This design was run with modified .lib files in place of the original ASAP7 PDK's. Gate delays, capacitances and power were changed (see the excerpt below), so these are not the results of the original ASAP7. The PDK's .lef, .gds and wire RC files are unchanged.

<file path="src/rtl/multicycle_control.sv">
// -----------------------------------------------------------------------------
// multicycle_control
//
// Main control FSM for the multi-cycle MIPS datapath. It walks each
// instruction through fetch, decode, execute, memory and writeback. It drives
// every datapath strobe and mux select from the current state, the opcode and
// the memory ready handshake. It also produces the 2-bit ALUOp code for the
// ALU control decoder:
//   00 = add
//   01 = subtract
//   10 = decode the funct field
//
// Parameters
//   MEM_WAIT_EN   1: the memory states (FETCH, MEMREAD, MEMWRITE) wait for
//                    MemReady.
//                 0: MemReady is ignored and treated as always 1.
//
// Ports
//   Clk          rising-edge clock
//   RstN         asynchronous active-low reset; forces FETCH
//   Opcode[5:0]  IR[31:26]; only looked at in DECODE and MEMADDR
//   MemReady     memory completed the current access this cycle
//   PCWrite      unconditional PC load
//   PCWriteCond  PC load qualified by ALU Zero (beq)
//   IorD         memory address select: 0 = PC, 1 = ALUOut
//   MemRead      memory read strobe
//   MemWrite     memory write strobe
//   IRWrite      instruction register load
//   MemtoReg     writeback data select: 1 = MDR, 0 = ALUOut
//   RegDst       destination register select: 1 = rd, 0 = rt
//   RegWrite     register file write
//   ALUSrcA      ALU A select: 0 = PC, 1 = A
//   ALUSrcB[1:0] ALU B select:
//                  00 = B
//                  01 = 4
//                  10 = sign-extended imm
//                  11 = sign-extended imm << 2
//   ALUOp[1:0]   ALU operation code
//   PCSource[1:0] next-PC select: 00 = ALU, 01 = ALUOut, 10 = jump target
//   IllegalOp    high in DECODE when the opcode is unsupported
//   State[3:0]   current state (debug)
// -----------------------------------------------------------------------------
module multicycle_control #(
    parameter bit MEM_WAIT_EN = 1'b1
) (
    input  logic       Clk,
    input  logic       RstN,
    input  logic [5:0] Opcode,
    input  logic       MemReady,
    output logic       PCWrite,
    output logic       PCWriteCond,
    output logic       IorD,
    output logic       MemRead,
    output logic       MemWrite,
    output logic       IRWrite,
    output logic       MemtoReg,
    output logic       RegDst,
    output logic       RegWrite,
    output logic       ALUSrcA,
    output logic [1:0] ALUSrcB,
    output logic [1:0] ALUOp,
    output logic [1:0] PCSource,
    output logic       IllegalOp,
    output logic [3:0] State
);

    // State encoding (visible on the State debug port)
    localparam logic [3:0] st_fetch    = 4'd0;
    localparam logic [3:0] st_decode   = 4'd1;
    localparam logic [3:0] st_memaddr  = 4'd2;
    localparam logic [3:0] st_memread  = 4'd3;
    localparam logic [3:0] st_memwb    = 4'd4;
    localparam logic [3:0] st_memwrite = 4'd5;
    localparam logic [3:0] st_execute  = 4'd6;
    localparam logic [3:0] st_rtypewb  = 4'd7;
    localparam logic [3:0] st_branch   = 4'd8;
    localparam logic [3:0] st_jump     = 4'd9;
    localparam logic [3:0] st_addiex   = 4'd10;
    localparam logic [3:0] st_addiwb   = 4'd11;

    // Supported opcodes
    localparam logic [5:0] op_rtype = 6'b000000;
    localparam logic [5:0] op_lw    = 6'b100011;
    localparam logic [5:0] op_sw    = 6'b101011;
    localparam logic [5:0] op_beq   = 6'b000100;
    localparam logic [5:0] op_j     = 6'b000010;
    localparam logic [5:0] op_addi  = 6'b001000;

    // ALUOp codes
    localparam logic [1:0] aluop_add   = 2'b00;
    localparam logic [1:0] aluop_sub   = 2'b01;
    localparam logic [1:0] aluop_funct = 2'b10;

    // ALUSrcB selects
    localparam logic [1:0] srcb_reg    = 2'b00;
    localparam logic [1:0] srcb_four   = 2'b01;
    localparam logic [1:0] srcb_imm    = 2'b10;
    localparam logic [1:0] srcb_imm_sh = 2'b11;

    // PCSource selects
    localparam logic [1:0] pcsrc_alu    = 2'b00;
    localparam logic [1:0] pcsrc_aluout = 2'b01;
    localparam logic [1:0] pcsrc_jump   = 2'b10;

    logic [3:0] state_reg;
    logic [3:0] state_next;
    logic       mem_ready;
    logic       fetch_done;

    // Without wait support the handshake collapses to "always ready".
    // The OR form keeps MemReady in use for both settings of the parameter.
    assign mem_ready = MemReady | ~MEM_WAIT_EN;

    // The fetch write strobes (IRWrite, PCWrite) come straight from
    // combinational logic. Qualifying them with RstN guarantees that no
    // write is issued while reset is held, even if memory reports ready.
    assign fetch_done = mem_ready & RstN;

    assign State = state_reg;

    // ------------------------------------------------------------------
    // State register
    // ------------------------------------------------------------------
    always_ff @(posedge Clk or negedge RstN) begin
        if (!RstN) begin
            state_reg <= st_fetch;
        end else begin
            state_reg <= state_next;
        end
    end

    // ------------------------------------------------------------------
    // Next-state logic
    // ------------------------------------------------------------------
    always_comb begin
        state_next = st_fetch;
        case (state_reg)
            st_fetch: begin
                state_next = mem_ready ? st_decode : st_fetch;
            end

            st_decode: begin
                case (Opcode)
                    op_rtype: state_next = st_execute;
                    op_lw:    state_next = st_memaddr;
                    op_sw:    state_next = st_memaddr;
                    op_beq:   state_next = st_branch;
                    op_j:     state_next = st_jump;
                    op_addi:  state_next = st_addiex;
                    default:  state_next = st_fetch;
                endcase
            end

            // Opcode is sampled again here to split loads from stores.
            // Anything else (opcode changed since DECODE) retires to FETCH.
            st_memaddr: begin
                if (Opcode == op_lw) begin
                    state_next = st_memread;
                end else if (Opcode == op_sw) begin
                    state_next = st_memwrite;
                end else begin
                    state_next = st_fetch;
                end
            end

            st_memread: begin
                state_next = mem_ready ? st_memwb : st_memread;
            end

            st_memwrite: begin
                state_next = mem_ready ? st_fetch : st_memwrite;
            end

            st_execute: state_next = st_rtypewb;
            st_addiex:  state_next = st_addiwb;

            st_memwb,
            st_rtypewb,
            st_branch,
            st_jump,
            st_addiwb:  state_next = st_fetch;

            // Codes 12-15 are unreachable; recover to FETCH.
            default:    state_next = st_fetch;
        endcase
    end

    // ------------------------------------------------------------------
    // Output logic (Moore, except the MemReady-qualified FETCH strobes)
    // ------------------------------------------------------------------
    always_comb begin
        PCWrite     = 1'b0;
        PCWriteCond = 1'b0;
        IorD        = 1'b0;
        MemRead     = 1'b0;
        MemWrite    = 1'b0;
        IRWrite     = 1'b0;
        MemtoReg    = 1'b0;
        RegDst      = 1'b0;
        RegWrite    = 1'b0;
        ALUSrcA     = 1'b0;
        ALUSrcB     = srcb_reg;
        ALUOp       = aluop_add;
        PCSource    = pcsrc_alu;
        IllegalOp   = 1'b0;

        case (state_reg)
            // Read the instruction at PC and compute PC + 4 in parallel.
            // The IR and PC loads happen only on the cycle the read completes.
            st_fetch: begin
                MemRead  = 1'b1;
                ALUSrcB  = srcb_four;
                ALUOp    = aluop_add;
                IRWrite  = fetch_done;
                PCWrite  = fetch_done;
                PCSource = pcsrc_alu;
            end

            // Speculatively compute the branch target, PC + (imm << 2).
            st_decode: begin
                ALUSrcB = srcb_imm_sh;
                ALUOp   = aluop_add;
                case (Opcode)
                    op_rtype, op_lw, op_sw, op_beq, op_j, op_addi:
                        IllegalOp = 1'b0;
                    default:
                        IllegalOp = 1'b1;
                endcase
            end

            st_memaddr: begin
                ALUSrcA = 1'b1;
                ALUSrcB = srcb_imm;
                ALUOp   = aluop_add;
            end

            st_memread: begin
                MemRead = 1'b1;
                IorD    = 1'b1;
            end

            st_memwb: begin
                RegWrite = 1'b1;
                MemtoReg = 1'b1;
                RegDst   = 1'b0;
            end

            // The write strobe is held through every wait cycle.
            st_memwrite: begin
                MemWrite = 1'b1;
                IorD     = 1'b1;
            end

            st_execute: begin
                ALUSrcA = 1'b1;
                ALUSrcB = srcb_reg;
                ALUOp   = aluop_funct;
            end

            st_rtypewb: begin
                RegWrite = 1'b1;
                RegDst   = 1'b1;
                MemtoReg = 1'b0;
            end

            // Subtract A - B. PC takes the branch target held in ALUOut
            // if Zero is set.
            st_branch: begin
                ALUSrcA     = 1'b1;
                ALUSrcB     = srcb_reg;
                ALUOp       = aluop_sub;
                PCWriteCond = 1'b1;
                PCSource    = pcsrc_aluout;
            end

            st_jump: begin
                PCWrite  = 1'b1;
                PCSource = pcsrc_jump;
            end

            st_addiex: begin
                ALUSrcA = 1'b1;
                ALUSrcB = srcb_imm;
                ALUOp   = aluop_add;
            end

            st_addiwb: begin
                RegWrite = 1'b1;
                RegDst   = 1'b0;
                MemtoReg = 1'b0;
            end

            default: begin
                // Unreachable codes keep every strobe low.
            end
        endcase
    end

endmodule

</file>
<file path="config.mk">
export PLATFORM = asap7
export DESIGN_NAME = multicycle_control
export DESIGN_NICKNAME = d
export VERILOG_FILES = /design/src/rtl/multicycle_control.sv
export SDC_FILE = /design/constraint.sdc
export NUM_CORES = 1
export LEC_CHECK = 0
export BUFFER_PORTS_ARGS = -buffer_cell BUFx4_ASAP7_75t_R
export CORE_MARGIN = 0.75
export CORE_UTILIZATION = 50
export CORNER = WC
export CTS_CLUSTER_SIZE = 20
export DETAILED_ROUTE_END_ITERATION = 8
export PLACE_DENSITY = 0.95
export REMOVE_ABC_BUFFERS = 1
export SLEW_MARGIN = 15
export SYNTH_ARGS = -nofsm -noshare
export SYNTH_HDL_FRONTEND = slang
export SYNTH_SLANG_ARGS = --single-unit
export WC_NLDM_LIB_FILES = /design/modified/asap7sc7p5t_AO_RVT_SS_nldm_211120.lib /design/modified/asap7sc7p5t_INVBUF_RVT_SS_nldm_220122.lib /design/modified/asap7sc7p5t_OA_RVT_SS_nldm_211120.lib /design/modified/asap7sc7p5t_SIMPLE_RVT_SS_nldm_211120.lib /design/modified/asap7sc7p5t_SEQ_RVT_SS_nldm_220123.lib
</file>
<file path="constraint.sdc">
# times in ps, capacitances in fF
create_clock -name Clk -period 1030 [get_ports Clk]
set_clock_uncertainty 20 [all_clocks]
set_input_delay 206 -clock Clk [delete_from_list [all_inputs] [get_ports Clk]]
set_output_delay 206 -clock Clk [all_outputs]
set_load 1 [all_outputs]
</file>
<file path="asap7_excerpts/config.mk">
# From asap7/config.mk (excerpt)
# The design's config.mk overrides what is set with ?=.
export DONT_USE_CELLS          = *x1p*_ASAP7* *xp*_ASAP7*
export DONT_USE_CELLS          += SDF* ICG*
export MIN_ROUTING_LAYER       ?= M2
export MIN_CLK_ROUTING_LAYER   ?= M4
export MAX_ROUTING_LAYER       ?= M7
</file>
<file path="asap7_excerpts/tech.lef">
# From asap7/lef/asap7_tech_1x_201209.lef (excerpt)
LAYER M2
  TYPE ROUTING ;
  DIRECTION HORIZONTAL ;
  WIDTH 0.018 ;
  PITCH 0.045 0.036 ;
END M2
LAYER M3
  TYPE ROUTING ;
  DIRECTION VERTICAL ;
  PITCH 0.036 ;
  WIDTH 0.018 ;
END M3
LAYER M4
  TYPE ROUTING ;
  DIRECTION HORIZONTAL ;
  PITCH 0.048 ;
  WIDTH 0.024 ;
END M4
LAYER M5
  TYPE ROUTING ;
  DIRECTION VERTICAL ;
  PITCH 0.048 ;
  WIDTH 0.024 ;
END M5
LAYER M6
  TYPE ROUTING ;
  DIRECTION HORIZONTAL ;
  PITCH 0.064 ;
  WIDTH 0.032 ;
END M6
LAYER M7
  TYPE ROUTING ;
  DIRECTION VERTICAL ;
  PITCH 0.064 ;
  WIDTH 0.032 ;
  TYPE ROUTING ;
  DIRECTION VERTICAL ;
END M7
# From asap7/lef/asap7sc7p5t_28_R_1x_220121a.lef (excerpt)
SITE asap7sc7p5t
  CLASS CORE ;
  SIZE 0.054 BY 0.270 ;
END asap7sc7p5t
</file>
<file path="asap7_excerpts/setRC.tcl">
# From asap7/setRC.tcl (excerpt)
# Resistance in kohm and capacitance in fF, per um of wire. Final timing uses extracted values instead.
set_layer_rc -layer M2 -resistance 4.62311E-02 -capacitance 1.84542E-01
set_layer_rc -layer M3 -resistance 3.63251E-02 -capacitance 1.53955E-01
set_layer_rc -layer M4 -resistance 2.03083E-02 -capacitance 1.89434E-01
set_layer_rc -layer M5 -resistance 1.93005E-02 -capacitance 1.71593E-01
set_layer_rc -layer M6 -resistance 1.18619E-02 -capacitance 1.76146E-01
set_layer_rc -layer M7 -resistance 1.25311E-02 -capacitance 1.47030E-01
set_wire_rc -signal -resistance 3.23151E-02 -capacitance 1.73323E-01
set_wire_rc -clock -resistance 5.13971E-02 -capacitance 1.44549E-01
</file>
<file path="asap7_excerpts/modified/cells.lib">
/* modified .lib (not the original values) */
/* An excerpt, not the whole library; the values are the modified ones that the flow read. Cells:
   for some kinds of gate, the type with the most total area after synthesis of run 1. Some cells of
   the worst setup path after synthesis of run 1 are included. Some of that path's arcs have their
   delay table, with only the index points near the path's slews and loads. Of an arc's conditions,
   only those that set its delay on the path are kept. Further tables are examples, with their first
   few index points only. Units and nominal conditions, the same in each file, are given once.
   Everything else is left out. */
/* /design/modified/asap7sc7p5t_AO_RVT_SS_nldm_211120.lib (modified) */
library (asap7sc7p5t_AO_RVT_SS_nldm_211120) {
  delay_model : table_lookup;
  capacitive_load_unit (1,ff);
  leakage_power_unit : "1pW";
  time_unit : "1ps";
  voltage_unit : "1V";
  input_threshold_pct_fall : 50;
  input_threshold_pct_rise : 50;
  nom_voltage : 0.63;
  output_threshold_pct_fall : 50;
  output_threshold_pct_rise : 50;
  slew_lower_threshold_pct_fall : 10;
  slew_lower_threshold_pct_rise : 10;
  slew_upper_threshold_pct_fall : 90;
  slew_upper_threshold_pct_rise : 90;
  lu_table_template (delay_template_7x7_x1) {
    variable_1 : input_net_transition;
    variable_2 : total_output_net_capacitance;
  }
  power_lut_template (power_template_7x7_x1) {
    variable_1 : input_transition_time;
    variable_2 : total_output_net_capacitance;
  }
  cell (AO21x1_ASAP7_75t_R) {
    area : 0.08748;
    leakage_power () {
      value : 893.519;
    }
    pin (Y) {
      direction : output;
      function : "(A1 * A2) + (B)";
      timing () {
        related_pin : "A1";
        timing_sense : positive_unate;
        timing_type : combinational;
        cell_rise (delay_template_7x7_x1) {
          index_1 ("5, 10");
          index_2 ("0.72, 1.44, 2.88");
          values ( \
            "35.0785, 42.5429, 56.2954", \
            "36.8736, 44.3424, 58.0929" \
          );
        }
      }
      internal_power () {
        related_pin : "B";
        when : "(!A1 * !A2)";
        rise_power (power_template_7x7_x1) {
          index_1 ("5, 10, 20");
          index_2 ("0.72, 1.44");
          values ( \
            "0.0875214, 0.0903926", \
            "0.0849862, 0.0879684", \
            "0.080325, 0.0829637" \
          );
        }
      }
    }
    pin (A1) {
      direction : input;
      capacitance : 0.663713;
    }
    pin (A2) {
      direction : input;
      capacitance : 0.681445;
    }
    pin (B) {
      direction : input;
      capacitance : 0.682592;
    }
  }
}
/* /design/modified/asap7sc7p5t_INVBUF_RVT_SS_nldm_220122.lib (modified) */
library (asap7sc7p5t_INVBUF_RVT_SS_nldm_211120) {
  lu_table_template (delay_template_7x7_x1) {
    variable_1 : input_net_transition;
    variable_2 : total_output_net_capacitance;
  }
  cell (BUFx2_ASAP7_75t_R) {
    area : 0.0729;
    leakage_power () {
      value : 1263.55;
    }
    pin (Y) {
      direction : output;
      function : "A";
      timing () {
        related_pin : "A";
        timing_sense : positive_unate;
        timing_type : combinational;
        cell_rise (delay_template_7x7_x1) {
          index_1 ("5, 10, 20");
          index_2 ("2.88, 5.76, 11.52");
          values ( \
            "24.952, 33.0669, 48.7598", \
            "26.5655, 34.5969, 50.3584", \
            "29.5431, 37.6655, 53.3652" \
          );
        }
      }
    }
    pin (A) {
      direction : input;
      capacitance : 0.531825;
    }
  }
  cell (INVx1_ASAP7_75t_R) {
    area : 0.04374;
    leakage_power () {
      value : 459.653;
    }
    pin (Y) {
      direction : output;
      function : "!A";
      timing () {
        related_pin : "A";
        timing_sense : negative_unate;
        timing_type : combinational;
        cell_rise (delay_template_7x7_x1) {
          index_1 ("5, 10, 20");
          index_2 ("0.72, 1.44");
          values ( \
            "14.1092, 20.7651", \
            "16.6218, 23.3236", \
            "21.5982, 28.4409" \
          );
        }
      }
    }
    pin (A) {
      direction : input;
      capacitance : 0.706095;
    }
  }
}
/* /design/modified/asap7sc7p5t_OA_RVT_SS_nldm_211120.lib (modified) */
library (asap7sc7p5t_OA_RVT_SS_nldm_211120) {
  lu_table_template (delay_template_7x7_x1) {
    variable_1 : input_net_transition;
    variable_2 : total_output_net_capacitance;
  }
  cell (OA211x2_ASAP7_75t_R) {
    area : 0.11664;
    leakage_power () {
      value : 2087.59;
    }
    pin (Y) {
      direction : output;
      function : "(A1 * B * C) + (A2 * B * C)";
      timing () {
        related_pin : "B";
        timing_sense : positive_unate;
        timing_type : combinational;
        when : "(A1 * A2 * C)";
        cell_fall (delay_template_7x7_x1) {
          index_1 ("5, 10, 20");
          index_2 ("1.44, 2.88");
          values ( \
            "57.9429, 64.7717", \
            "59.8058, 66.6536", \
            "63.3287, 70.1736" \
          );
        }
      }
    }
    pin (A1) {
      direction : input;
      capacitance : 0.475144;
    }
    pin (A2) {
      direction : input;
      capacitance : 0.505473;
    }
    pin (B) {
      direction : input;
      capacitance : 0.383189;
    }
    pin (C) {
      direction : input;
      capacitance : 0.393914;
    }
  }
}
/* /design/modified/asap7sc7p5t_SIMPLE_RVT_SS_nldm_211120.lib (modified) */
library (asap7sc7p5t_SIMPLE_RVT_SS_nldm_211120) {
  lu_table_template (delay_template_7x7_x1) {
    variable_1 : input_net_transition;
    variable_2 : total_output_net_capacitance;
  }
  power_lut_template (power_template_7x7_x1) {
    variable_1 : input_transition_time;
    variable_2 : total_output_net_capacitance;
  }
  cell (AND3x1_ASAP7_75t_R) {
    area : 0.08748;
    leakage_power () {
      value : 904.68;
    }
    pin (Y) {
      direction : output;
      function : "(A * B * C)";
      timing () {
        related_pin : "C";
        timing_sense : positive_unate;
        timing_type : combinational;
        cell_rise (delay_template_7x7_x1) {
          index_1 ("20, 40");
          index_2 ("1.44, 2.88");
          values ( \
            "35.5294, 43.9282", \
            "38.6439, 47.0255" \
          );
        }
      }
      internal_power () {
        related_pin : "C";
        rise_power (power_template_7x7_x1) {
          index_1 ("5, 10");
          index_2 ("0.72, 1.44, 2.88");
          values ( \
            "0.0541166, 0.0561276, 0.0581953", \
            "0.0528251, 0.0547914, 0.0568571" \
          );
        }
      }
    }
    pin (A) {
      direction : input;
      capacitance : 0.625482;
    }
    pin (B) {
      direction : input;
      capacitance : 0.582692;
    }
    pin (C) {
      direction : input;
      capacitance : 0.581791;
    }
  }
  cell (MAJx2_ASAP7_75t_R) {
    area : 0.13122;
    leakage_power () {
      value : 2583.02;
    }
    pin (Y) {
      direction : output;
      function : "(A * B) + (A * C) + (B * C)";
      timing () {
        related_pin : "A";
        timing_sense : positive_unate;
        timing_type : combinational;
        cell_rise (delay_template_7x7_x1) {
          index_1 ("5, 10, 20");
          index_2 ("1.44, 2.88");
          values ( \
            "30.1245, 35.7195", \
            "31.5736, 37.1531", \
            "34.6109, 40.1781" \
          );
        }
      }
    }
    pin (A) {
      direction : input;
      capacitance : 0.55588;
    }
    pin (B) {
      direction : input;
      capacitance : 1.04623;
    }
    pin (C) {
      direction : input;
      capacitance : 0.882621;
    }
  }
  cell (NAND2x1_ASAP7_75t_R) {
    area : 0.08748;
    leakage_power () {
      value : 764.925;
    }
    pin (Y) {
      direction : output;
      function : "(!A) + (!B)";
      timing () {
        related_pin : "B";
        timing_sense : negative_unate;
        timing_type : combinational;
        cell_fall (delay_template_7x7_x1) {
          index_1 ("20, 40");
          index_2 ("0.72, 1.44");
          values ( \
            "17.748, 22.5176", \
            "22.9089, 29.4585" \
          );
        }
      }
    }
    pin (A) {
      direction : input;
      capacitance : 1.23012;
    }
    pin (B) {
      direction : input;
      capacitance : 1.22951;
    }
  }
  cell (NOR2x1_ASAP7_75t_R) {
    area : 0.08748;
    leakage_power () {
      value : 1136.13;
    }
    pin (Y) {
      direction : output;
      function : "(!A * !B)";
      timing () {
        related_pin : "A";
        timing_sense : negative_unate;
        timing_type : combinational;
        cell_rise (delay_template_7x7_x1) {
          index_1 ("5, 10, 20");
          index_2 ("0.72, 1.44");
          values ( \
            "11.9924, 15.9915", \
            "13.396, 17.4248", \
            "15.8259, 19.8847" \
          );
        }
      }
    }
    pin (A) {
      direction : input;
      capacitance : 0.949607;
    }
    pin (B) {
      direction : input;
      capacitance : 0.965211;
    }
  }
  cell (OR2x2_ASAP7_75t_R) {
    area : 0.08748;
    leakage_power () {
      value : 1274.9;
    }
    pin (Y) {
      direction : output;
      function : "(A) + (B)";
      timing () {
        related_pin : "A";
        timing_sense : positive_unate;
        timing_type : combinational;
        cell_rise (delay_template_7x7_x1) {
          index_1 ("5, 10, 20");
          index_2 ("1.44, 2.88, 5.76");
          values ( \
            "28.095, 33.8098, 44.153", \
            "30.1231, 35.8325, 46.2083", \
            "33.9659, 39.6605, 50.0114" \
          );
        }
      }
    }
    pin (A) {
      direction : input;
      capacitance : 0.482495;
    }
    pin (B) {
      direction : input;
      capacitance : 0.496557;
    }
  }
  cell (TIEHIx1_ASAP7_75t_R) {
    area : 0.04374;
    leakage_power () {
      value : 0.58683;
    }
    pin (H) {
      direction : output;
      function : "1";
    }
  }
  cell (XOR2x2_ASAP7_75t_R) {
    area : 0.16038;
    leakage_power () {
      value : 2600.31;
    }
    pin (Y) {
      direction : output;
      function : "(A * !B) + (!A * B)";
      timing () {
        related_pin : "A";
        timing_sense : positive_unate;
        timing_type : combinational;
        when : "!B";
        cell_rise (delay_template_7x7_x1) {
          index_1 ("5, 10");
          index_2 ("1.44, 2.88, 5.76");
          values ( \
            "34.6644, 41.0715, 52.111", \
            "36.1929, 42.5863, 53.618" \
          );
        }
      }
    }
    pin (A) {
      direction : input;
      capacitance : 0.931981;
    }
    pin (B) {
      direction : input;
      capacitance : 0.991272;
    }
  }
}
/* /design/modified/asap7sc7p5t_SEQ_RVT_SS_nldm_220123.lib (modified) */
library (asap7sc7p5t_SEQ_RVT_SS_nldm_220123) {
  lu_table_template (delay_template_7x7) {
    variable_1 : input_net_transition;
    variable_2 : total_output_net_capacitance;
  }
  power_lut_template (passive_power_template_7x1) {
    variable_1 : input_transition_time;
  }
  cell (DFFASRHQNx1_ASAP7_75t_R) {
    area : 0.37908;
    leakage_power () {
      value : 1842.02;
    }
    pin (QN) {
      direction : output;
      function : "IQN";
      timing () {
        related_pin : "CLK";
        timing_sense : non_unate;
        timing_type : rising_edge;
        cell_rise (delay_template_7x7) {
          index_1 ("5, 10");
          index_2 ("0.72, 1.44");
          values ( \
            "86.7228, 96.0732", \
            "88.8411, 98.2084" \
          );
        }
      }
    }
    pin (CLK) {
      direction : input;
      capacitance : 0.503419;
      internal_power () {
        when : "(!D * !RESETN * !SETN * !QN)";
        rise_power (passive_power_template_7x1) {
          index_1 ("5, 10");
          values ( \
            "0.169814, 0.168557" \
          );
        }
      }
    }
    pin (D) {
      direction : input;
      capacitance : 0.612261;
    }
    pin (RESETN) {
      direction : input;
      capacitance : 0.816669;
    }
    pin (SETN) {
      direction : input;
      capacitance : 1.19064;
    }
    ff (IQN,IQNN) {
      clear : "!SETN";
      clocked_on : "CLK";
      next_state : "!D";
      preset : "!RESETN";
    }
  }
}
</file>
The following results are with the modified .lib, not the original.
* Cells and area after synthesis of run 1, for the excerpt's cell types
Cells by type:
- DFFASRHQNx1 | count 4, total area 1.516 sq um
- AND3x1 | count 11, total area 0.962 sq um
- AO21x1 | count 6, total area 0.525 sq um
- OA211x2 | count 4, total area 0.467 sq um
- BUFx2 | count 5, total area 0.364 sq um
- NOR2x1 | count 4, total area 0.350 sq um
- XOR2x2 | count 2, total area 0.321 sq um
- OR2x2 | count 3, total area 0.262 sq um
- INVx1 | count 4, total area 0.175 sq um
- MAJx2 | count 1, total area 0.131 sq um
- NAND2x1 | count 1, total area 0.087 sq um
- TIEHIx1 | count 1, total area 0.044 sq um
- other types (15) | count 32, total area 3.222 sq um
- all cells | count 78, total area 8.427 sq um

* Cell delays on the worst setup path before layout of run 1
OpenSTA, ideal clock, no wires.
Launch: path type input to output, arrival at the input port 206.0 ps
Arcs:
- BUFx2 | arc A -> Y, transitions rise -> rise, input transition 0.0 ps, output load 5.34 fF, arc delay 30.3 ps
- AND3x1 | arc C -> Y, transitions rise -> rise, input transition 36.4 ps, output load 2.40 fF, arc delay 43.7 ps
- NAND2x1 | arc B -> Y, transitions rise -> fall, input transition 35.2 ps, output load 0.38 fF, arc delay 18.8 ps
- OA211x2 | arc B -> Y, transitions fall -> fall, input transition 19.7 ps, output load 1.00 fF, arc delay 61.1 ps
End of the path: data arrival time 359.9 ps, data required time 804.0 ps, setup slack 444.1 ps

The following results are with the modified .lib, not the original.
==> flow_summary.rst, run 1 <==
.. list-table::
   :header-rows: 1

   * - Metric
     - Value
   * - Status
     - finished clean
   * - Post-place instance area
     - 11.7 µm²
   * - Overall die width
     - 5.61 µm
   * - ANT nets after route
     - 0
   * - Crit path launch type
     - register
   * - Number of design-rule violations left by the first detailed-router iteration
     - 9
   * - Required time of the critical path
     - ~800 ps
   * - Sequential Area
     - 1.52 µm²
   * - Clock insertion delay at the later pin of the skew report
     - 42 ps
   * - Cell count after synthesis
     - 78
   * - Nets
     - 116
   * - Clock Power Share
     - ~28%
   * - Startpoint of the worst register-to-register path
     - State[0]$_DFF_PN0_
   * - Number of failing hold endpoints at the final stage
     - 0
   * - Count of yosys warnings during synthesis
     - 1
   * - Number of inserted filler cells in the final layout
     - 85
   * - TritonCTS clock tree
     - built
   * - Detailed-routed wire length on M3
     - 90 µm
   * - Count of boundary I/O pins
     - 30
   * - WL M2
     - 53 µm
   * - Via total after detailed routing
     - 834
   * - Leading cell types by total area after synthesis
     - DFFASRHQNx1_ASAP7_75t_R, AND3x1_ASAP7_75t_R, AND2x2_ASAP7_75t_R
   * - Internal power summed over all cells
     - 0.00000660 W
   * - Number of buffers added to fix hold violations after cts
     - 0
   * - Flops & latches, synth
     - 4
   * - Portion of total power attributed to sequential cells
     - 23.1%
   * - DRT Pass-1 Iters
     - 3
   * - Switch share
     - between 40% and 50%
   * - Final min period
     - 678 ps
   * - Worst path arrival time
     - 452 ps
   * - Number of diodes added for antenna fixing
     - 0
   * - Number of flip-flops in the largest register
     - 4
   * - Leakage power of the design
     - roughly 130 nW
   * - Total of max-cap violations
     - 0
   * - Core footprint
     - 15.3 µm²
   * - R2R cell count
     - 4
   * - Combinational share of power
     - 49.3%
   * - Share of synthesized area occupied by flip-flops and latches
     - 18.0%
   * - Synth-to-layout area growth
     - 41.5%
   * - Final standard cell utilization of the core
     - between 70% and 80%
   * - Crit end category
     - output pin
   * - Setup repair after global routing missed its margin
     - no
   * - Detailed placer's ending HPWL
     - approximately 160 µm
   * - Initial Utilization
     - a little under three fifths
   * - M4 Routed Length
     - 27 µm
   * - Routed wire length per instance
     - 1.39 µm
   * - Setup violations, final
     - 0
   * - Net switching power of the design
     - 0.00000474 W
   * - Total wirelength of the detailed-routed design
     - around 190 µm
   * - Endpoint of the lowest-slack register-to-register path
     - State[1]$_DFF_PN0_
   * - IR drop worst, VDD
     - 0.000306 V
   * - Top achievable clock speed
     - between 1000 and 1500 MHz
   * - Number of global-route vias before repair
     - 745
   * - Routability congestion estimate from global placement
     - 0.538
   * - Type of the setup path with the least slack
     - register to output pin
   * - Number of clock sinks seen by CTS
     - 4
   * - Relative max-transition margin
     - 36.4%
   * - Number of DRC violations after detailed routing
     - 0
   * - Share of post-route cells with drive strength above 1
     - between 50% and 60%
   * - Total of cells resized after clock tree synthesis
     - 0
   * - Area of combinational cells with multiple inputs
     - between 5 and 6 µm²
   * - Unique cell type count in the Yosys netlist
     - 27
   * - Mean post-synth cell area
     - 0.108 µm²
   * - Post-route standard cell area excluding fillers
     - 11.9 µm²
   * - P per Cell Area
     - 962 mW/mm²
   * - PnR Total Power
     - roughly 0.000011 W
   * - Clock-pin slew of the registers on the worst-case setup and hold paths
     - 13 ps
   * - Classification of the worst-slack hold path
     - input pin to async pin
   * - Pin count of the biggest net entering global routing
     - 14
   * - Final Max Tran Viols
     - 0
   * - Post-route fraction of the period consumed by the critical path
     - 65.8%
   * - First-pass GRT wire length
     - 303 µm
   * - Maximum fanout along the worst path
     - 13
   * - Total negative setup slack
     - 0 ps
   * - Worst Hold Slack
     - 133 ps
   * - Cell taking the most area after synthesis
     - DFFASRHQNx1_ASAP7_75t_R
   * - Global-route usage over all layers
     - 7.88%
   * - Clock Tree Root
     - BUFx2_ASAP7_75t_R
   * - Post-Syn Area
     - 8.43 µm²
   * - Total grt overflow
     - 0
   * - Via count normalized by instance count
     - 6.27
   * - Inserted Clock Buffers
     - 3
   * - CTS max path bufs
     - 2
   * - Worst R2R Setup Slack
     - 552 ps
   * - Post-CTS setup-driven buffer insertion count
     - 0
   * - Worst Tran Pin Value
     - 204 ps
   * - Count of port buffers added during placement
     - 29
   * - Top cell type's share of synthesized area
     - 18.0%
   * - Die area
     - 31.4 µm²
   * - Site Rows
     - 14
   * - Chip height
     - 5.61 µm
   * - H-tree Lvls
     - 1
-- Yosys cell counts, drive strengths merged --
library cell	count
OR4	2
OA21	2
OA211	4
OA31	1
MAJ	1
AND4	2
DFFASRHQN	4
NOR3	1
AO21	6
AO221	1
TIEHI	1
AND2	10
OR3	1
AND3	11
OAI21	1
BUF	8
NAND2	1
AO32	2
XOR2	2
INV	8
NOR2	4
OR2	3
AND5	2
-- critical path, stage by stage (launching register included) --
cell,delay [ps]
DFFASRHQNx1_ASAP7_75t_R,178
INVx2_ASAP7_75t_R,83
AND3x1_ASAP7_75t_R,45
OA211x2_ASAP7_75t_R,67
BUFx4_ASAP7_75t_R,35
-- area by class of cell --
class | count | area share (%)
clock buffer | 3 | 1.83
multi-input combinational | 57 | 48.5
tie | 4 | 1.47
sequential | 4 | 12.7
tap | 28 | 6.85
timing repair buffer | 29 | 24.8
inverter | 8 | 3.79
-- how the worst max path moves through the flow --
| stage | from | to | slack, ps |
|---|---|---|---|
| 2_1_floorplan | State[2]$_DFF_PN0_ | RegWrite | 456 |
| 3_3_place_gp | State[2]$_DFF_PN0_ | RegWrite | 402 |
| 3_5_place_dp | State[2]$_DFF_PN0_ | RegWrite | 400 |
| 4_1_cts | State[2]$_DFF_PN0_ | RegWrite | 354 |
| 5_1_grt | State[2]$_DFF_PN0_ | RegWrite | 338 |
| 6_report | State[0]$_DFF_PN0_ | IllegalOp | 352 |
-- power groups by stage --
stage	combinational (W)	clock (W)	sequential, W
final	0.00000565	0.00000317	0.00000265
after global routing	0.00000592	0.00000335	0.00000269
after CTS	0.00000566	0.00000315	0.00000263
after detailed placement	0.00000565	0	0.00000266
after global placement	0.00000557	0	0.00000263
after floorplan	0.00000310	0	0.00000257
-- stage by stage --
stage,setup slack (ps),instances
floorplan,456,73
global placement,402,130
detailed placement,400,130
CTS,354,133
global route,338,133
finish,352,133
-- per-layer routing --
layer	share of wire, %	global-route usage (%)
M3	49	16.7
M5	7.0	4.13
M7	0	0
M2	29	14.2
M4	15	3.38
M6	0	0
-- logic make-up (layout without fill, tap and decap cells) --
group,count (synthesis),after routing,synth area share (%)
adder cells (fa/ha/maj),1,1,1.56
XOR/XNOR,2,2,3.81
other,1,4,0.519
AO/OA/AOI/OAI,17,17,22.7
flip-flops,4,4,18.0
buffers and inverters,16,40,12.8
AND/OR/NAND/NOR,37,37,40.7
-- layout by cell type (no fill, tap or decap), types with 2 or more instances in the layout --
| cell type | count |
|---|---|
| NOR2x1_ASAP7_75t_R | 4 |
| XOR2x2_ASAP7_75t_R | 2 |
| AND3x1_ASAP7_75t_R | 11 |
| OR2x2_ASAP7_75t_R | 3 |
| TIEHIx1_ASAP7_75t_R | 4 |
| DFFASRHQNx1_ASAP7_75t_R | 4 |
| OA21x2_ASAP7_75t_R | 2 |
| INVx2_ASAP7_75t_R | 2 |
| AO32x1_ASAP7_75t_R | 2 |
| AO21x1_ASAP7_75t_R | 6 |
| INVx1_ASAP7_75t_R | 4 |
| AND4x1_ASAP7_75t_R | 2 |
| AND5x1_ASAP7_75t_R | 2 |
| AND2x2_ASAP7_75t_R | 10 |
| BUFx2_ASAP7_75t_R | 3 |
| OR4x1_ASAP7_75t_R | 2 |
| OA211x2_ASAP7_75t_R | 4 |
| BUFx4_ASAP7_75t_R | 29 |
(Power assumes the default switching activity.)
==> inputs of run 2 (changes only) <==
Settings changed: CORE_UTILIZATION 50 to 43, PLACE_DENSITY 0.95 to 0.88.
Clock period 1030 ps to 550 ps, I/O delays scaled along.
The following results are with the modified .lib, not the original.
==> run 2 against run 1 <==
  * Global-route usage down 0.42 points
  * Count of clock-buffer cells in the layout unchanged
  * Critical path depth unchanged
  * Hold slack worse by 98 ps
  * Combinational power up 100%
  * Via count up 1.1%
  * Sequential power up 63%
  * Wire length up 3.8%
  * Cell area up 3.4%
  * Total power up 94%
  * Register-to-register slack worse by 430 ps
  * Critical endpoint unchanged
  * Largest power group unchanged
==> flow_summary.rst, run 2 (synthesis results as in run 1) <==
.. list-table::
   :header-rows: 1

   * - Metric
     - Value
   * - CTS max path bufs
     - 2 (unchanged)
   * - Total wirelength of the detailed-routed design
     - 192 µm (+3.8%)
   * - Crit end category
     - output pin
   * - Inserted Clock Buffers
     - 3 (unchanged)
   * - Total of max-cap violations
     - 0 (unchanged)
   * - Classification of the worst-slack hold path
     - input pin to async pin
   * - Setup repair after global routing missed its margin
     - no
   * - Number of clock sinks seen by CTS
     - 4 (unchanged)
   * - Count of boundary I/O pins
     - 30 (unchanged)
   * - Site Rows
     - 16 (+2)
   * - Worst path arrival time
     - 390 ps (-62 ps)
   * - ANT nets after route
     - 0 (unchanged)
   * - Number of non-filler instances in the completed layout
     - 141 (+6.0%)
   * - List of cells traversed by the critical path
     - INVx2 > AND3x1 > OA211x2 > BUFx4
   * - Final min period
     - 520 ps
   * - Leakage power of the design
     - 134 nW (+2.8%)
   * - Top achievable clock speed
     - about 1900 MHz
   * - R2R cell count
     - 5 (+1)
   * - Startpoint of the worst register-to-register path
     - State[2]$_DFF_PN0_
   * - Core footprint
     - 18.9 µm² (+23%)
   * - Post-route fraction of the period consumed by the critical path
     - 94.6%
   * - Overall die width
     - 5.93 µm (+5.7%)
   * - Nets
     - 120 (+3.4%)
   * - Initial Utilization
     - 44.6% (-10 points)
   * - Most frequent cells in the layout
     - BUFx4_ASAP7_75t_R, AND3x1_ASAP7_75t_R, AND2x2_ASAP7_75t_R
   * - Number of global-route vias before repair
     - 826 (+11%)
   * - Worst Tran Pin Value
     - 119 ps (-84.9 ps)
   * - Total grt overflow
     - 0 (unchanged)
   * - Crit path launch type
     - register
   * - Via total after detailed routing
     - 843 (+1.1%)
   * - First-pass GRT wire length
     - 334 µm (+10%)
   * - Clock Tree Root
     - BUFx2_ASAP7_75t_R
   * - H-tree Lvls
     - 1 (unchanged)
   * - Via count normalized by instance count
     - 5.98 (-4.7%)
   * - Clock-pin slew of the registers on the worst-case setup and hold paths
     - 16 ps (+2 ps)
   * - Number of failing hold endpoints at the final stage
     - 0 (unchanged)
   * - Cell count after placement
     - 138 (+6.2%)
   * - TritonCTS clock tree
     - built
   * - Highest-delay cell along the critical path
     - DFFASRHQNx1_ASAP7_75t_R
   * - Sequential Area
     - 1.52 µm² (unchanged)
   * - Total negative setup slack
     - 0 ps (unchanged)
   * - Pin count of the biggest net entering global routing
     - 10 (-4)
   * - Number of DRC violations after detailed routing
     - 0 (unchanged)
   * - Relative max-transition margin
     - 62.9% (+27 points)
   * - Maximum fanout along the worst path
     - 7 (-6)
   * - Global-route usage over all layers
     - 7.45% (-0.42 points)
   * - Die area
     - 35.1 µm² (+12%)
   * - Detailed placer's ending HPWL
     - 161 µm (+0.25%)
   * - Endpoint of the lowest-slack register-to-register path
     - State[1]$_DFF_PN0_
   * - Share of post-route cells with drive strength above 1
     - 57.8% (+1.6 points)
   * - Routed wire length per instance
     - 1.36 µm (-2.1%)
   * - Post-CTS setup-driven buffer insertion count
     - 0 (unchanged)
   * - Required time of the critical path
     - 420 ps (-384 ps)
   * - Clock insertion delay at the later pin of the skew report
     - 44 ps (+2 ps)
   * - Number of buffers added to fix hold violations after cts
     - 0 (unchanged)
   * - Final Max Tran Viols
     - 0 (unchanged)
   * - DRT Pass-1 Iters
     - 3 (unchanged)
   * - Largest incremental delay on the critical path
     - 142 ps (-36 ps)
   * - Setup violations, final
     - 0 (unchanged)
   * - P per Cell Area
     - 1800 mW/mm² (+88%)
   * - Total of cells resized after clock tree synthesis
     - 0 (unchanged)
   * - Number of inserted filler cells in the final layout
     - 95 (+12%)
   * - Area of combinational cells with multiple inputs
     - 5.79 µm² (unchanged)
   * - Synth-to-layout area growth
     - 46.4%
   * - IR drop worst, VDD
     - 0.000634 V (+110%)
   * - Number of flip-flops in the largest register
     - 4 (unchanged)
   * - Type of the setup path with the least slack
     - register to output pin
   * - Routability congestion estimate from global placement
     - 0.488 (-9.2%)
   * - Number of diodes added for antenna fixing
     - 0 (unchanged)
   * - Chip height
     - 5.93 µm (+5.7%)
   * - Number of design-rule violations left by the first detailed-router iteration
     - 8 (-1)
   * - Status
     - finished clean
   * - Count of port buffers added during placement
     - 29 (unchanged)
   * - Commonest non-fill, non-tap cell in the layout
     - BUFx4_ASAP7_75t_R
   * - Worst R2R Setup Slack
     - 122 ps (-431 ps)
## run 2: cell count changes in the layout (fill, tap and decap cells not counted), sizes merged
cell  previous run  this run
BUF             32        36
## run 2: layout make-up
type	instances	area share [%]
clock buffer	3	1.77
tie	4	1.42
sequential	4	12.3
tap	32	7.56
inverter	8	3.66
timing repair buffer	33	26.4
multi-input combinational	57	46.9
## run 2: metal layers
layer  GRT usage (%)  wire, µm  vias to the layer above
M5              3.46        14                        0
M3              13.9        92                       69
M6                 0         0                        0
M1                 -         -                      331
M4              3.21        22                       21
M7                 0         0                        -
M2              16.1        63                      422
## run 2: worst max-delay path, delay by kind of cell, from the launching register on
kind	cells	cell delay, ps
flip-flops	1	142
buffers and inverters	2	96
AO/OA/AOI/OAI	1	49
AND/OR/NAND/NOR	1	58
## run 2: worst max-delay path by stage
stage	endpoint	cells past startpoint	startpoint
2_1_floorplan	RegWrite	4	State[2]$_DFF_PN0_
3_3_place_gp	IllegalOp	4	State[0]$_DFF_PN0_
3_5_place_dp	RegWrite	5	State[3]$_DFF_PN0_
4_1_cts	IllegalOp	4	State[0]$_DFF_PN0_
5_1_grt	IllegalOp	4	State[0]$_DFF_PN0_
6_report	IllegalOp	4	State[0]$_DFF_PN0_
## run 2: report_power, final
group / total, W / switching (W) / leakage (nW) / internal, W
logic: 0.0000114 / 0.00000562 / 129 / 0.00000562
clock network: 0.00000656 / 0.00000333 / 1.90 / 0.00000323
registers: 0.00000432 / 0.000000669 / 3.55 / 0.00000365
## run 2: stage by stage
step / utilization, % / total power, W / instance area [µm²] / worst slack, ps / hold WS (ps)
6_report: 65.3 / 0.0000223 / 12.3 / 29.5 / 34.9
5_1_grt: 65.3 / 0.0000234 / 12.3 / 17.8 / 33.4
4_1_cts: 65.3 / 0.0000223 / 12.3 / 31.5 / 35.3
3_5_place_dp: 64.1 / 0.0000157 / 12.1 / 81.4 / 83.9
3_3_place_gp: 64.1 / 0.0000156 / 12.1 / 83.0 / 83.7
2_1_floorplan: - / 0.0000106 / 7.93 / 72.1 / 57.5
==> inputs of run 3 (changes only) <==
Settings changed: MAX_ROUTING_LAYER set to M5.
The following results are with the modified .lib, not the original.
==> run 3 against run 2 <==
  * Critical path depth is the same
  * First-iteration DRC count is the same
  * Cell count is the same
  * Global-route usage grew 2.2 points
  * Combinational power is essentially flat
  * Core utilization is the same
==> flow_summary.rst, run 3 (synthesis results as in run 1) <==
.. list-table::
   :header-rows: 1

   * - Metric
     - Value
   * - Status
     - finished clean
   * - Worst-case setup margin in the final layout
     - 30.1 ps (+0.559 ps)
   * - Total grt overflow
     - 0 (unchanged)
   * - Chip height
     - 5.93 µm (unchanged)
   * - Overall die width
     - 5.93 µm (unchanged)
   * - Routed wire length per instance
     - 1.39 µm (+2.1%)
   * - Worst R2R Setup Slack
     - 121 ps (about the same)
   * - Top achievable clock speed
     - 1920 MHz (+0.11%)
   * - Startpoint of the worst register-to-register path
     - State[2]$_DFF_PN0_
   * - Via total after detailed routing
     - 865 (+2.6%)
   * - Type of the setup path with the least slack
     - register to output pin
   * - Total negative setup slack
     - 0 ps (unchanged)
   * - Setup repair after global routing missed its margin
     - no
   * - Number of flip-flops in the largest register
     - 4 (unchanged)
   * - Initial Utilization
     - 44.6% (unchanged)
   * - Total of cells resized after clock tree synthesis
     - 0 (unchanged)
   * - Number of global-route vias before repair
     - 826 (unchanged)
   * - H-tree Lvls
     - 1 (unchanged)
   * - Number of failing hold endpoints at the final stage
     - 0 (unchanged)
   * - Core footprint
     - 18.9 µm² (unchanged)
   * - Number of design-rule violations left by the first detailed-router iteration
     - 8 (unchanged)
   * - DP Worst Slack
     - 81.4 ps (-0.0301 ps)
   * - Synth-to-layout area growth
     - 46.4% (unchanged)
   * - First-pass GRT wire length
     - 334 µm (unchanged)
   * - Net switching power of the design
     - 0.00000960 W (-0.27%)
   * - Clock insertion delay at the later pin of the skew report
     - 44 ps (about the same)
   * - ANT nets after route
     - 0 (unchanged)
   * - Total of max-cap violations
     - 0 (unchanged)
   * - Commonest non-fill, non-tap cell in the layout
     - BUFx4_ASAP7_75t_R
   * - Count of port buffers added during placement
     - 29 (unchanged)
   * - Inserted Clock Buffers
     - 3 (unchanged)
   * - P per Cell Area
     - 1800 mW/mm² (-0.12%)
   * - IR drop worst, VDD
     - 0.000633 V (about the same)
   * - Global-route usage over all layers
     - 9.69% (+2.2 points)
   * - Number of clock sinks seen by CTS
     - 4 (unchanged)
   * - Most frequent cells in the layout
     - BUFx4_ASAP7_75t_R, AND3x1_ASAP7_75t_R, AND2x2_ASAP7_75t_R
   * - Share of post-route cells with drive strength above 1
     - 57.8% (unchanged)
   * - Clock Power Share
     - 29.3% (-0.2 points)
   * - Post-route fraction of the period consumed by the critical path
     - 94.5% (-0.10 points)
   * - Number of DRC violations after detailed routing
     - 0 (unchanged)
   * - R2R cell count
     - 5 (unchanged)
   * - Worst path arrival time
     - 390 ps (about the same)
   * - Nets
     - 120 (unchanged)
   * - Detailed placer's ending HPWL
     - 161 µm (unchanged)
   * - Number of diodes added for antenna fixing
     - 0 (unchanged)
   * - Classification of the worst-slack hold path
     - input pin to async pin
   * - Required time of the critical path
     - 420 ps (about the same)
   * - Via count normalized by instance count
     - 6.13 (+2.6%)
   * - Pin count of the biggest net entering global routing
     - 10 (unchanged)
   * - Crit path launch type
     - register
   * - Maximum fanout along the worst path
     - 7 (unchanged)
   * - Endpoint of the lowest-slack register-to-register path
     - State[1]$_DFF_PN0_
   * - Clock Tree Root
     - BUFx2_ASAP7_75t_R
   * - Final min period
     - 520 ps (-0.559 ps)
   * - Number of buffers added to fix hold violations after cts
     - 0 (unchanged)
   * - Portion of total power attributed to sequential cells
     - 19.4% (about the same)
   * - Total wirelength of the detailed-routed design
     - 196 µm (+2.1%)
   * - Clock-pin slew of the registers on the worst-case setup and hold paths
     - 16 ps (about the same)
   * - Crit end category
     - output pin
   * - Die area
     - 35.1 µm² (unchanged)
   * - Combinational share of power
     - 51.3% (+0.2 points)
   * - Final Max Tran Viols
     - 0 (unchanged)
   * - CTS max path bufs
     - 2 (unchanged)
   * - TritonCTS clock tree
     - built
   * - Routability congestion estimate from global placement
     - 0.523 (+7.1%)
   * - Internal power summed over all cells
     - 0.0000125 W (about the same)
   * - Setup violations, final
     - 0 (unchanged)
   * - Worst Tran Pin Value
     - 120 ps (+0.956 ps)
   * - DRT Pass-1 Iters
     - 2 (-1)
   * - Count of boundary I/O pins
     - 30 (unchanged)
   * - Leakage power of the design
     - 134 nW (unchanged)
   * - Site Rows
     - 16 (unchanged)
   * - Post-CTS setup-driven buffer insertion count
     - 0 (unchanged)
   * - Relative max-transition margin
     - 62.6% (-0.30 points)
   * - Switch share
     - 43.2% (-0.064 points)
-- run 3: through the flow --
step | total power, W | util [%] | cells | instance area, µm² | hold WS (ps)
final | 0.0000222 | 65.3 | 141 | 12.3 | 34.9
after global routing | 0.0000234 | 65.3 | 141 | 12.3 | 33.4
after CTS | 0.0000223 | 65.3 | 141 | 12.3 | 35.3
after detailed placement | 0.0000157 | 64.1 | 138 | 12.1 | 83.9
after global placement | 0.0000156 | 64.1 | 138 | 12.1 | 83.7
after floorplan | 0.0000106 | - | 73 | 7.93 | 57.5
-- run 3: critical path: stages (launching register included) --
cell	delay (ps)
DFFASRHQNx1_ASAP7_75t_R	142
INVx2_ASAP7_75t_R	67
AND3x1_ASAP7_75t_R	58
OA211x2_ASAP7_75t_R	49
BUFx4_ASAP7_75t_R	29
-- run 3: worst max-delay path by stage --
stage                  startpoint         to  slack, ps  cells past startpoint
2_1_floorplan  State[2]$_DFF_PN0_   RegWrite         72                      4
3_3_place_gp   State[0]$_DFF_PN0_  IllegalOp         83                      4
3_5_place_dp   State[3]$_DFF_PN0_   RegWrite         81                      5
4_1_cts        State[0]$_DFF_PN0_  IllegalOp         32                      4
5_1_grt        State[0]$_DFF_PN0_  IllegalOp         18                      4
6_report       State[0]$_DFF_PN0_  IllegalOp         30                      4
-- run 3: cell type report --
cell class | count | area, µm²
fill | 95 | 6.56
tie | 4 | 0.175
clock buffer | 3 | 0.219
inverter | 8 | 0.452
sequential | 4 | 1.52
timing repair buffer | 33 | 3.25
multi-input combinational | 57 | 5.79
tap | 32 | 0.933
-- run 3: per-layer routing --
layer	part of all wire [%]	wire, µm	GRT usage [%]	vias up
M1	-	-	-	331
M2	32	63	16.0	439
M3	46	91	13.9	67
M4	12	24	3.21	28
M5	8.2	16	3.46	0
M6	0	0	-	0
M7	0	0	-	-
-- run 3: power by group through the flow --
stage	Combinational (W)	Sequential (W)	Clock (W)
floorplan	0.00000575	0.00000481	0
global placement	0.0000113	0.00000435	0
detailed placement	0.0000114	0.00000436	0
CTS	0.0000114	0.00000432	0.00000658
global route	0.0000120	0.00000437	0.00000700
finish	0.0000114	0.00000432	0.00000652
